<file path="src/rtl/signal_conditioner.sv">
// signal_conditioner: front end for frequency_counter. Synchronises a raw
// asynchronous input, optionally de-glitches it, qualifies edges by polarity,
// prescales them and produces a strobe, a divided square wave and an activity flag.
// Latency: raw change to edge_pulse_o (N=1) is SYNC_STAGES+FILTER_LEN+1 cycles with
// the glitch filter, SYNC_STAGES+1 without. No backpressure: outputs are free-running.
//
// Optional feature macro: SIGCOND_GLITCH_FILTER_EN (defined = glitch filter present).
//
// Ports:
//   clk_i            system clock, rising edge
//   rst_i            asynchronous active-high reset
//   signal_raw_i     raw asynchronous input
//   enable_i         1 = conditioning active
//   edge_sel_i       00 rising, 01 falling, 10 both, 11 none
//   prescale_i       divide ratio N (0 and 1 mean divide-by-1)
//   edge_pulse_o     one-cycle strobe on every Nth qualified edge
//   signal_out_o     toggles with each edge_pulse_o
//   signal_present_o qualified edge seen within the last TIMEOUT_CYCLES
//   filt_level_o     synchronised/filtered level (debug)

module signal_conditioner #(
  parameter int SYNC_STAGES    = 2,
  parameter int FILTER_LEN     = 3,
  parameter int TIMEOUT_CYCLES = 1024,
  parameter int PRESCALE_W     = 8
) (
  input  logic                  clk_i,
  input  logic                  rst_i,
  input  logic                  signal_raw_i,
  input  logic                  enable_i,
  input  logic [1:0]            edge_sel_i,
  input  logic [PRESCALE_W-1:0] prescale_i,
  output logic                  edge_pulse_o,
  output logic                  signal_out_o,
  output logic                  signal_present_o,
  output logic                  filt_level_o
);

  localparam int TW = $clog2(TIMEOUT_CYCLES + 1);
  localparam logic [TW-1:0] TMAX = TW'(TIMEOUT_CYCLES);

  // Elaboration-time guard on the legal parameter ranges.
  if (SYNC_STAGES < 2 || SYNC_STAGES > 4 || FILTER_LEN < 1 || FILTER_LEN > 15) begin : g_bad_param
    $error("signal_conditioner: SYNC_STAGES or FILTER_LEN out of range");
  end

  // ---------------------------------------------------------------------------
  // Synchroniser (runs regardless of enable_i)
  // ---------------------------------------------------------------------------
  logic [SYNC_STAGES-1:0] sync_q;
  logic                   sync_out;

  always_ff @(posedge clk_i or posedge rst_i) begin
    if (rst_i) begin
      sync_q <= '0;
    end else begin
      sync_q <= {sync_q[SYNC_STAGES-2:0], signal_raw_i};
    end
  end

  assign sync_out = sync_q[SYNC_STAGES-1];

  // ---------------------------------------------------------------------------
  // Glitch filter: level follows the synchronised value only after it has
  // disagreed for FILTER_LEN consecutive samples. Kept running while disabled
  // so that re-enabling never sees a stale level step.
  // ---------------------------------------------------------------------------
  logic filt_level;

`ifdef SIGCOND_GLITCH_FILTER_EN
  localparam int FW = $clog2(FILTER_LEN + 1);
  logic [FW-1:0] stab_cnt;
  logic          filt_q;

  always_ff @(posedge clk_i or posedge rst_i) begin
    if (rst_i) begin
      stab_cnt <= '0;
      filt_q   <= 1'b0;
    end else if (sync_out != filt_q) begin
      if (stab_cnt == FW'(FILTER_LEN - 1)) begin
        filt_q   <= sync_out;
        stab_cnt <= '0;
      end else begin
        stab_cnt <= stab_cnt + FW'(1);
      end
    end else begin
      stab_cnt <= '0;
    end
  end

  assign filt_level = filt_q;
`else
  assign filt_level = sync_out;
`endif

  assign filt_level_o = filt_level;

  // ---------------------------------------------------------------------------
  // Edge qualification (combinational on the current edge_sel_i)
  // ---------------------------------------------------------------------------
  logic filt_prev;
  logic rise;
  logic fall;
  logic qual;

  assign rise = filt_level & ~filt_prev;
  assign fall = ~filt_level & filt_prev;

  always_comb begin
    qual = 1'b0;
    case (edge_sel_i)
      2'b00:   qual = rise;
      2'b01:   qual = fall;
      2'b10:   qual = rise | fall;
      default: qual = 1'b0;
    endcase
  end

  // ---------------------------------------------------------------------------
  // Prescaler, square-wave output and activity timeout
  // ---------------------------------------------------------------------------
  logic [PRESCALE_W-1:0] n_q;
  logic [PRESCALE_W-1:0] pre_cnt;
  logic [TW-1:0]         tcnt;
  logic                  term;

  // N of 0 or 1 both divide by one, so every qualified edge is terminal.
  assign term = (n_q <= PRESCALE_W'(1)) ? (pre_cnt == '0)
                                        : (pre_cnt == n_q - PRESCALE_W'(1));

  always_ff @(posedge clk_i or posedge rst_i) begin
    if (rst_i) begin
      filt_prev        <= 1'b0;
      n_q              <= '0;
      pre_cnt          <= '0;
      tcnt             <= '0;
      edge_pulse_o     <= 1'b0;
      signal_out_o     <= 1'b0;
      signal_present_o <= 1'b0;
    end else begin
      filt_prev <= filt_level;
      if (!enable_i) begin
        // Disable dominates any edge arriving in the same cycle.
        n_q              <= prescale_i;
        pre_cnt          <= '0;
        tcnt             <= '0;
        edge_pulse_o     <= 1'b0;
        signal_out_o     <= 1'b0;
        signal_present_o <= 1'b0;
      end else begin
        edge_pulse_o <= 1'b0;
        if (qual) begin
          if (term) begin
            // Ratio is re-latched only here, so a mid-period prescale_i change
            // waits for the current period to finish.
            pre_cnt      <= '0;
            n_q          <= prescale_i;
            edge_pulse_o <= 1'b1;
            signal_out_o <= ~signal_out_o;
          end else begin
            pre_cnt <= pre_cnt + PRESCALE_W'(1);
          end
          // An edge on the saturation cycle still wins.
          tcnt             <= '0;
          signal_present_o <= 1'b1;
        end else if (tcnt != TMAX) begin
          tcnt <= tcnt + TW'(1);
          if (tcnt == TMAX - TW'(1)) begin
            signal_present_o <= 1'b0;
          end
        end
      end
    end
  end

endmodule

</file>
<file path="config.mk">
export PLATFORM = ihp-sg13g2
export DESIGN_NAME = signal_conditioner
export DESIGN_NICKNAME = d
export VERILOG_FILES = /design/src/rtl/signal_conditioner.sv
export SDC_FILE = /design/constraint.sdc
export NUM_CORES = 1
export LEC_CHECK = 0
export BUFFER_PORTS_ARGS = -buffer_cell sg13g2_buf_2
export CAP_MARGIN = 20
export CORE_UTILIZATION = 65
export CTS_BUF_LIST = sg13g2_buf_4
export DETAILED_ROUTE_END_ITERATION = 6
export GPL_TIMING_DRIVEN = 0
export PLACE_DENSITY_LB_ADDON = 0.05
export SLEW_MARGIN = 30
export SYNTH_ARGS = -nofsm -noshare
export SYNTH_HDL_FRONTEND = slang
export SYNTH_SLANG_ARGS = --single-unit
export TNS_END_PERCENT = 1
</file>
<file path="constraint.sdc">
create_clock -name clk_i -period 2.56 [get_ports clk_i]
set_input_delay 0.256 -clock clk_i [delete_from_list [all_inputs] [get_ports clk_i]]
set_output_delay 0.256 -clock clk_i [all_outputs]
set_load 0.05 [all_outputs]
</file>
==> results of run 1 <==
==> synthesized netlist by cell type <==
master    count  area share (%)
o21ai_1      19             5.2
and3_1        2            0.76
buf_4         1            0.44
and2_1        6             1.6
nand2b_1      1            0.27
xnor2_1      11             4.8
nand2_1      19             4.2
nor3_1        6             1.6
and4_1        1            0.44
nor2_1       20             4.4
nand4_1       5             1.6
nand3b_1      6             2.3
buf_1         8             1.7
a21o_1        1            0.38
dfrbpq_1     33              49
a221oi_1      2            0.87
a22oi_1       3            0.98
inv_1         7             1.1
nor4_1        6             2.0
mux2_1        4             2.2
or4_1         3             1.3
a21oi_1       7             1.9
or2_1         1            0.27
or3_1         3             1.1
nor2b_1      10             2.7
xor2_1        8             3.5
nand3_1      13             3.6
==> power groups by stage <==
stage	Combinational (mW)	Clock, mW	Sequential (mW)
floorplan	0.0620	0	0.741
global placement	0.0840	0	0.742
detailed placement	0.0935	0	0.744
CTS	0.0941	0.271	0.736
global route	0.104	0.294	0.738
finish	0.0945	0.267	0.736
==> metal layers <==
metal	vias to the layer above	routed length, microns
Metal5	-	0
Metal4	0	181
Metal3	42	2520
Metal2	718	3130
Metal1	832	-
==> layout make-up <==
cell class	count	area, sq um
Buffer	9	72.6
Clock buffer	9	131
Clock inverter	7	38.1
Fill cell	197	1090
Inverter	7	38.1
Multi-Input combinational cell	157	1590
Sequential cell	33	1620
Timing Repair Buffer	30	249
==> kinds of logic (layout without fill, tap and decap cells) <==
| logic type | Yosys count | in the layout | synth area share (%) |
|---|---|---|---|
| compound gates | 32 | 32 | 9.34 |
| xor+xnor | 19 | 19 | 8.30 |
| buf+inv | 16 | 62 | 3.33 |
| flops | 33 | 33 | 48.7 |
| mux | 4 | 4 | 2.18 |
| simple gates | 102 | 102 | 28.2 |
==> sequential cells by signal (all words and copies together), names as in the netlist <==
| signal | count |
|---|---|
| tcnt | 11 |
| n_q | 8 |
| pre_cnt | 8 |
| sync_q | 2 |
| edge_pulse_o | 1 |
| filt_prev | 1 |
| signal_out_o | 1 |
| signal_present_o | 1 |
==> metrics by stage <==
step	hold slack [ps]	setup WS, ps
2_1_floorplan	184	988
3_3_place_gp	185	813
3_5_place_dp	187	640
4_1_cts	118	627
5_1_grt	104	488
6_report	127	623
==> worst max-delay path by stage <==
stage	end	depth (start not counted)	slack, ps	from
final	n_q[4]	9	620	n_q[1]
after global routing	n_q[0]	9	490	n_q[1]
after CTS	n_q[4]	9	630	n_q[1]
after detailed placement	n_q[4]	9	640	n_q[1]
after global placement	n_q[3]	8	810	n_q[1]
after floorplan	n_q[2]	8	990	n_q[1]
==> key figures, run 1 <==
Worst hold path
  • Hold-critical path depth: 1
  • Worst min path class: in -> reg
  • Hold path startpoint: signal_raw_i
  • Hold EP: sync_q[0]

Routing
  • TritonRoute pass-1 iters: 4
  • Number of antenna-violating nets in the routed design: 0
  • DRC viols: 0
  • Routed WL: roughly 6 mm
  • Initial DRC Count: 90
  • Per-cell routed wire length: about 23 microns
  • Vias: around 1,600
  • DR vias/cell: around 6.3

Setup path
  • Max stage delay on crit path: between 300 and 400 ps
  • Crit path DAT: roughly 2000 ps
  • Register-to-Register Path Depth: 9
  • Top delay family on crit path: simple AND/OR/NAND/NOR gates
  • Worst reg-to-reg setup slack: between 600 and 700 ps
  • CP Capture Type: register
  • CP Max Fanout: 8
  • Req. time, crit path: approximately 2700 ps
  • Worst setup SP type: register
  • Reg2reg start: n_q[1]
  • Critical path class: reg -> reg
  • CP Cell Sequence: buf_4 -> buf_1 -> or4_1 -> or3_1 -> a221oi_1 -> and4_1 -> a22oi_1 -> o21ai_1 -> mux2_1
  • Worst R2R End: n_q[4]
  • Critical-path top delay cell: o21ai_1
  • Buf+Inv Stages, Crit Path: 2

Global routing
  • Layer with the highest usage: Metal2
  • First-pass GRT wire length: 9.68 mm
  • Metal2 GRT Util: between 20% and 30%
  • Grt ovf: 0
  • Largest net degree at the start of global routing: 9
  • Total GRT Usage: 7.83%
  • Initial antenna violation count: 0
  • Vias in the first global route: ~1,600
  • GRT Metal3 Usage: a little under an eighth
  • GR Util Metal4: 0%

Power
  • P_int: about 0.90 mW
  • VDD IR-drop max: approximately 1.9 mV
  • Power, Total: 1.10 mW
  • PwrDens: approximately 300 nW/um^2
  • Leak pwr: around 90 nW
  • Clk pwr share: roughly 24%
  • Comb pwr share: between 8 and 9%
  • Net Sw Power: slightly above 0.2 mW
  • Sw frac: roughly 18%
  • Reg power frac: 67.0%

Layout
  • P&R area growth vs syn: 12.6%
  • Design area: ~3700 sq um
  • Share of cells above drive strength 1: ~11%
  • Final nets: between 200 and 300
  • Final Util: between 70% and 80%
  • Diode count: 0
  • Final cell count without fillers: ~250
  • Most frequent cells in the layout: 33 x dfrbpq_1, 21 x buf_1, 20 x nor2_1, 19 x nand2_1, 19 x o21ai_1
  • Most common cell after layout, fill and taps aside: dfrbpq_1

Placed design
  • DP Wirelength: 4.46 mm
  • Post-DP Area: around 3600 sq um
  • GP Congestion: 0.470
  • Placed insts: approximately 240
  • IO Port Bufs: 17

Synthesis
  • Syn nets: between 200 and 250
  • Post-Syn Instances: between 200 and 250
  • Number of distinct library cells after synthesis: 27
  • Sequential cell area fraction in the yosys report: between 40% and 50%
  • Synth Area per Inst: between 15 and 20 sq um
  • Post-Syn Area: ~3300 sq um
  • Syn. warnings: 1
  • #FFs+latches synth: 33

STA
  • Slew @ Worst Pin: about 350 ps
  • Max-fanout violation count: 0
  • RSZ-0062 raised after global routing: false
  • Period minus WS final: around 1900 ps
  • Setup-failing EPs final: 0
  • Setup TNS: 0 ps
  • Slew HR: between 80% and 90%
  • Max Slew Vio Count: 0
  • Layout Skew: 4.20 ps
  • Fmax: just over 500 MHz
  • Final Cycle Share: between 70% and 80%
  • Hold Vio Cnt, Final: 0

CTS
  • Number of gates resized after CTS: 0
  • Total CTS buffers: 9
  • Setup bufs post-CTS: 0
  • Clock Sink Count: 33
  • Root Buffer: buf_4
  • Clk buf depth: 2
  • Clock slew at reported path FFs: around 40 ps
  • H-tree levels: 3
  • Worst-skew pair later-pin latency: 220 ps
  • Clock tree from TritonCTS: done
  • CTS Hold Bufs: 0

Run status
  • Status: completed

Floorplan
  • Initial Util: approximately 69%
  • Tapcells: 0
  • Die width: around 110 microns
  • # rows: 18
  • I/O pins: 18
  • Core Region: 4830 sq um
  • Full die area: around 11,000 sq um
  • Die Span Y: between 100 and 150 microns

Run
  • Number of max-cap violations: 0
Note: power is estimated with default switching activity, not from simulation.
==> run 2, diff against run 1 <==
--- a/config.mk
+++ b/config.mk
@@ -7,7 +7,7 @@
 export LEC_CHECK = 0
 export BUFFER_PORTS_ARGS = -buffer_cell sg13g2_buf_2
 export CAP_MARGIN = 20
-export CORE_UTILIZATION = 65
+export CORE_UTILIZATION = 54
 export CTS_BUF_LIST = sg13g2_buf_4
 export DETAILED_ROUTE_END_ITERATION = 6
 export GPL_TIMING_DRIVEN = 0
==> constraint.sdc (replaced) <==
create_clock -name clk_i -period 1.75 [get_ports clk_i]
set_input_delay 0.175 -clock clk_i [delete_from_list [all_inputs] [get_ports clk_i]]
set_output_delay 0.175 -clock clk_i [all_outputs]
set_load 0.05 [all_outputs]
==> run 2 against run 1 <==
  * Setup slack lost 570 ps
  * Clock power is 49% higher
  * Count of clock-buffer cells in the layout did not move
==> key figures, run 2 (synthesis results as in run 1) <==
Run status
  • Status: completed

Routing
  • Number of antenna-violating nets in the routed design: 0
  • Initial DRC Count: 189
  • DR vias/cell: 6.53
  • Per-cell routed wire length: about 25 microns
  • Vias: 1,686
  • Routed WL: around 6.3 mm
  • DRC viols: 0
  • TritonRoute pass-1 iters: 4

Setup path
  • End point of the critical path: n_q[0]
  • Crit path DAT: about 1800 ps
  • CP Capture Type: register
  • CP Max Fanout: 8
  • Register-to-Register Path Depth: 10
  • Worst reg-to-reg setup slack: just under 60 ps
  • Critical path class: reg -> reg
  • CP startpoint: n_q[1]
  • Worst setup SP type: register
  • Req. time, crit path: about 1900 ps
  • Worst R2R End: n_q[0]
  • Reg2reg start: n_q[1]

Layout
  • Largest regs: tcnt (11), n_q (8), pre_cnt (8)
  • Diode count: 0
  • Most frequent cells in the layout: 32 x dfrbpq_1, 23 x buf_1, 20 x nor2_1, 20 x buf_2
  • P&R area growth vs syn: 15.1%
  • Design area: between 3000 and 4000 sq um
  • Reg with most FFs: tcnt
  • Register area: 1620 sq um
  • Number of flip-flops in the largest register: 11
  • Share of cells above drive strength 1: 13.2%
  • FILL cells: just over 300
  • Area of the multi-input gates: ~1600 sq um
  • Most common cell after layout, fill and taps aside: dfrbpq_1
  • Final nets: approximately 270

Global routing
  • Total GRT Usage: under 10%
  • Initial antenna violation count: 0
  • Largest net degree at the start of global routing: 9
  • Vias in the first global route: between 1,500 and 2,000
  • Grt ovf: 0
  • First-pass GRT wire length: roughly 10 mm

Placed design
  • Post-DP Area: between 3000 and 4000 sq um
  • GP Congestion: about 0.48
  • IO Port Bufs: 17
  • DP Wirelength: 4.59 mm

CTS
  • Clock Sink Count: 33
  • H-tree levels: 3
  • Clock tree from TritonCTS: done
  • Root Buffer: buf_4
  • Total CTS buffers: 9
  • CTS Hold Bufs: 0
  • Clk buf depth: 2
  • Clock slew at reported path FFs: around 40 ps
  • Worst-skew pair later-pin latency: between 200 and 250 ps

Floorplan
  • I/O pins: 18
  • # rows: 20
  • Die Span Y: between 100 and 150 microns
  • Full die area: 12,900 sq um
  • Die width: between 100 and 150 microns
  • Initial Util: 56.5%
  • Core Region: about 5900 sq um
  • Tapcells: 0

STA
  • Slew HR: between 90% and 100%
  • Final Cycle Share: ~97%
  • Layout Skew: roughly 10 ps
  • Hold Vio Cnt, Final: 0
  • Max Slew Vio Count: 0
  • Slew @ Worst Pin: around 240 ps
  • Fmax: between 500 and 600 MHz
  • RSZ-0062 raised after global routing: true
  • Max-fanout violation count: 0
  • Setup-failing EPs final: 0
  • Period minus WS final: between 1500 and 2000 ps

Power
  • Leak pwr: 146 nW
  • PwrDens: 425 nW/um^2
  • VDD IR-drop max: ~3.7 mV
  • Power, Total: around 1.6 mW

Worst hold path
  • Hold-critical path depth: 1
  • Worst min path class: in -> reg

Run
  • Number of max-cap violations: 0
run 2: changes by cell type in the layout (fill, tap and decap cells not counted):
cell,delta
nor3_2,+1
buf_2,+3
nor4_1,-1
dfrbpq_1,-1
buf_1,+2
nor4_2,+1
nor3_1,-1
dfrbpq_2,+1
buf_8,+1
run 2: final cells by class:
| class | instances | share of cell area (%) |
|---|---|---|
| buffer | 8 | 1.57 |
| clock buffer | 9 | 3.42 |
| clock inverter | 7 | 0.996 |
| inverter | 7 | 0.996 |
| multi-input combinational | 157 | 42.2 |
| sequential | 33 | 42.3 |
| timing repair buffer | 37 | 8.54 |
run 2: worst min path at each step:
stage / from / to / slack, ps
2_1_floorplan: sync_q[0] / sync_q[1] / 180
3_3_place_gp: sync_q[0] / sync_q[1] / 190
3_5_place_dp: sync_q[0] / sync_q[1] / 190
4_1_cts: signal_raw_i / sync_q[0] / 30
5_1_grt: signal_raw_i / sync_q[0] / 8
6_report: signal_raw_i / sync_q[0] / 30
run 2: metal layers:
layer   vias up  wire length (microns)  global-route usage (%)
Metal1      840                      -                       -
Metal2      751                   3000                    19.1
Metal3       93                   2740                    11.4
Metal4        2                    582                   0.866
Metal5        -                     22                       0
run 2: where the power goes:
group          internal (mW)  switching, mW
Combinational         0.0663         0.0798
Sequential              1.05         0.0311
Clock                  0.200          0.199
Total                   1.32          0.310
run 2: repair_timing:
action | in CTS | in global routing
endpoints found under the hold margin | 0 | 0
setup buffers | 4 | 2
resized for setup | 2 | 8
pin swaps | 2 | 5
gates cloned | 0 | 0
setup endpoints to repair | 13 | 13
run 2: worst max-delay path, stage by stage, from the launching register on:
cell and delay, ps:
dfrbpq_2 210, buf_8 90, or4_1 230, buf_2 90, xnor2_1 100, nor3_2 110
and4_1 190, a22oi_1 120, o21ai_1 130, buf_2 140, mux2_1 160
run 2: metrics by stage:
step	hold slack, ps	setup TNS (ps)	util (%)	std cells	setup slack, ps
floorplan	184	0	-	206	178
global placement	185	-9.29	59.1	223	-4.21
finish	29.5	0	65.1	258	58.0
CTS	26.5	0	64.3	257	23.8
global route	7.84	-151	65.1	258	-37.9
detailed placement	187	-1140	60.9	237	-164
==> run 3, diff against run 2 <==
--- a/config.mk
+++ b/config.mk
@@ -6,8 +6,8 @@
 export NUM_CORES = 1
 export LEC_CHECK = 0
 export BUFFER_PORTS_ARGS = -buffer_cell sg13g2_buf_2
-export CAP_MARGIN = 20
-export CORE_UTILIZATION = 54
+export CAP_MARGIN = 25
+export CORE_UTILIZATION = 40
 export CTS_BUF_LIST = sg13g2_buf_4
 export DETAILED_ROUTE_END_ITERATION = 6
 export GPL_TIMING_DRIVEN = 0
==> constraint.sdc (replaced) <==
create_clock -name clk_i -period 2.14 [get_ports clk_i]
set_input_delay 0.214 -clock clk_i [delete_from_list [all_inputs] [get_ports clk_i]]
set_output_delay 0.214 -clock clk_i [all_outputs]
set_load 0.05 [all_outputs]
==> run 3 against run 2 <==
  * Sequential cell count did not move
  * Global-route usage is 1.6 points lower
  * Power down 19%
==> key figures, run 3 (synthesis results as in run 1) <==
Setup path
  • Worst setup SP type: register
  • Top delay family on crit path: simple AND/OR/NAND/NOR gates
  • CP Capture Type: register
  • Critical path class: reg -> reg
  • Max stage delay on crit path: 310 ps
  • CP Cell Sequence: buf_4 -> buf_1 -> or3_1 -> xnor2_1 -> nor3_1 -> and4_1 -> a22oi_1 -> o21ai_1 -> mux2_1
  • Crit path DAT: 1940 ps
  • Req. time, crit path: around 2300 ps
  • CP Max Fanout: 8
  • Worst reg-to-reg setup slack: between 300 and 400 ps
  • Critical-path top delay cell: o21ai_1
  • Buf+Inv Stages, Crit Path: 2

Layout
  • Final cell count without fillers: around 250
  • P&R area growth vs syn: 12.6%
  • Share of cells above drive strength 1: 10.7%
  • Largest regs: tcnt (11), n_q (8), pre_cnt (8)
  • Most common cell after layout, fill and taps aside: dfrbpq_1
  • Most frequent cells in the layout: 33 x dfrbpq_1, 21 x buf_1, 20 x nor2_1, 19 x nand2_1, 19 x o21ai_1
  • Number of flip-flops in the largest register: 11
  • Diode count: 0
  • Final nets: between 200 and 300
  • Reg with most FFs: tcnt

STA
  • Slew HR: roughly 87%
  • RSZ-0062 raised after global routing: false
  • Max-fanout violation count: 0
  • Layout Skew: between 4 and 5 ps
  • Hold_ws: about 72 ps
  • Fmax: roughly 550 MHz
  • Final Cycle Share: a little under nine tenths
  • Period minus WS final: roughly 1800 ps
  • Setup TNS: 0 ps
  • Setup-failing EPs final: 0
  • Max Slew Vio Count: 0
  • Slew @ Worst Pin: roughly 320 ps
  • Hold Vio Cnt, Final: 0

Floorplan
  • # rows: 23
  • Tapcells: 0
  • I/O pins: 18
  • Die Span Y: 126 microns
  • Die width: roughly 130 microns
  • Core Region: between 7000 and 8000 sq um
  • Full die area: about 16,000 sq um
  • Initial Util: between 40% and 50%

Global routing
  • Grt ovf: 0
  • Initial antenna violation count: 0
  • Vias in the first global route: around 1,700
  • GR Util Metal4: less than 1%
  • GRT Metal3 Usage: under 10%
  • Largest net degree at the start of global routing: 9
  • Layer with the highest usage: Metal2
  • First-pass GRT wire length: around 10 mm
  • Metal2 GRT Util: 15.4%
  • Total GRT Usage: slightly below 6%

Power
  • Leak pwr: approximately 270 nW
  • Reg power frac: 66.8%
  • Net Sw Power: around 0.25 mW
  • Clk pwr share: roughly a quarter
  • Power, Total: 1.32 mW
  • PwrDens: 353 nW/um^2
  • Sw frac: between 10% and 20%
  • P_int: between 1 and 1.5 mW
  • Comb pwr share: around 8.7%
  • VDD IR-drop max: between 2 and 3 mV

CTS
  • Clock tree from TritonCTS: done
  • Clk buf depth: 2
  • Root Buffer: buf_4
  • Setup bufs post-CTS: 0
  • Worst-skew pair later-pin latency: between 200 and 250 ps
  • CTS Hold Bufs: 0
  • Total CTS buffers: 9
  • H-tree levels: 3
  • Number of gates resized after CTS: 0
  • Clock slew at reported path FFs: 40 ps
  • Clock Sink Count: 33

Placed design
  • Placed insts: about 240
  • IO Port Bufs: 17
  • DP Wirelength: 4.79 mm
  • GP Congestion: between 0.4 and 0.5

Run
  • Number of max-cap violations: 0

Routing
  • Metal2 WL: roughly 3.4 mm
  • TritonRoute pass-1 iters: 4
  • Vias: roughly 1,600
  • DRC viols: 0
  • Initial DRC Count: 147
  • Metal4 WL: 133 microns
  • Routed WL: roughly 6.4 mm
  • Per-cell routed wire length: between 20 and 30 microns
  • DR vias/cell: about 6.4
  • DR WL Metal3: 2.84 mm
  • Number of antenna-violating nets in the routed design: 0

Run status
  • Status: completed

Worst hold path
  • Worst min path class: in -> reg
-- run 3: final timing paths --
| check | depth (start not counted) | startpoint | end |
|---|---|---|---|
| worst max-delay path | 9 | n_q[1] | n_q[2] |
| worst min-delay path | 1 | signal_raw_i | sync_q[0] |
| worst max register to register | 9 | n_q[1] | n_q[2] |
| worst min register to register | 0 | sync_q[0] | sync_q[1] |
| max in group asynchronous | 4 | rst_i | tcnt[5] |
| min in group asynchronous | 3 | rst_i | tcnt[3] |
-- run 3: power groups by stage --
stage / sequential, mW / clock [mW] / combinational (mW)
after floorplan: 0.886 / 0 / 0.0742
after detailed placement: 0.890 / 0 / 0.115
after global routing: 0.883 / 0.359 / 0.127
after CTS: 0.880 / 0.331 / 0.115
final: 0.880 / 0.323 / 0.115
after global placement: 0.889 / 0 / 0.103
-- run 3: stage by stage --
| step | setup WS (ps) | utilization [%] | cell area (sq um) |
|---|---|---|---|
| 2_1_floorplan | 568 | - | 3320 |
| 3_3_place_gp | 397 | 44.1 | 3480 |
| 3_5_place_dp | 318 | 45.3 | 3570 |
| 4_1_cts | 297 | 47.4 | 3740 |
| 5_1_grt | 164 | 47.4 | 3740 |
| 6_report | 307 | 47.4 | 3740 |
-- run 3: layout make-up --
| cell class | count | area [sq um] |
|---|---|---|
| fillers | 478 | 4150 |
| flip-flops and latches | 33 | 1620 |
| multi-input cells | 157 | 1590 |
| repair buffers | 30 | 249 |
| clock buffers | 9 | 131 |
| plain buffers | 9 | 72.6 |
| clock inverters | 7 | 38.1 |
| inverters | 7 | 38.1 |
-- run 3: per-layer routing --
metal	share of wire, %	vias to the layer above
Metal1	-	834
Metal2	54	732
Metal3	44	35
Metal4	2.1	2
Metal5	0.016	-
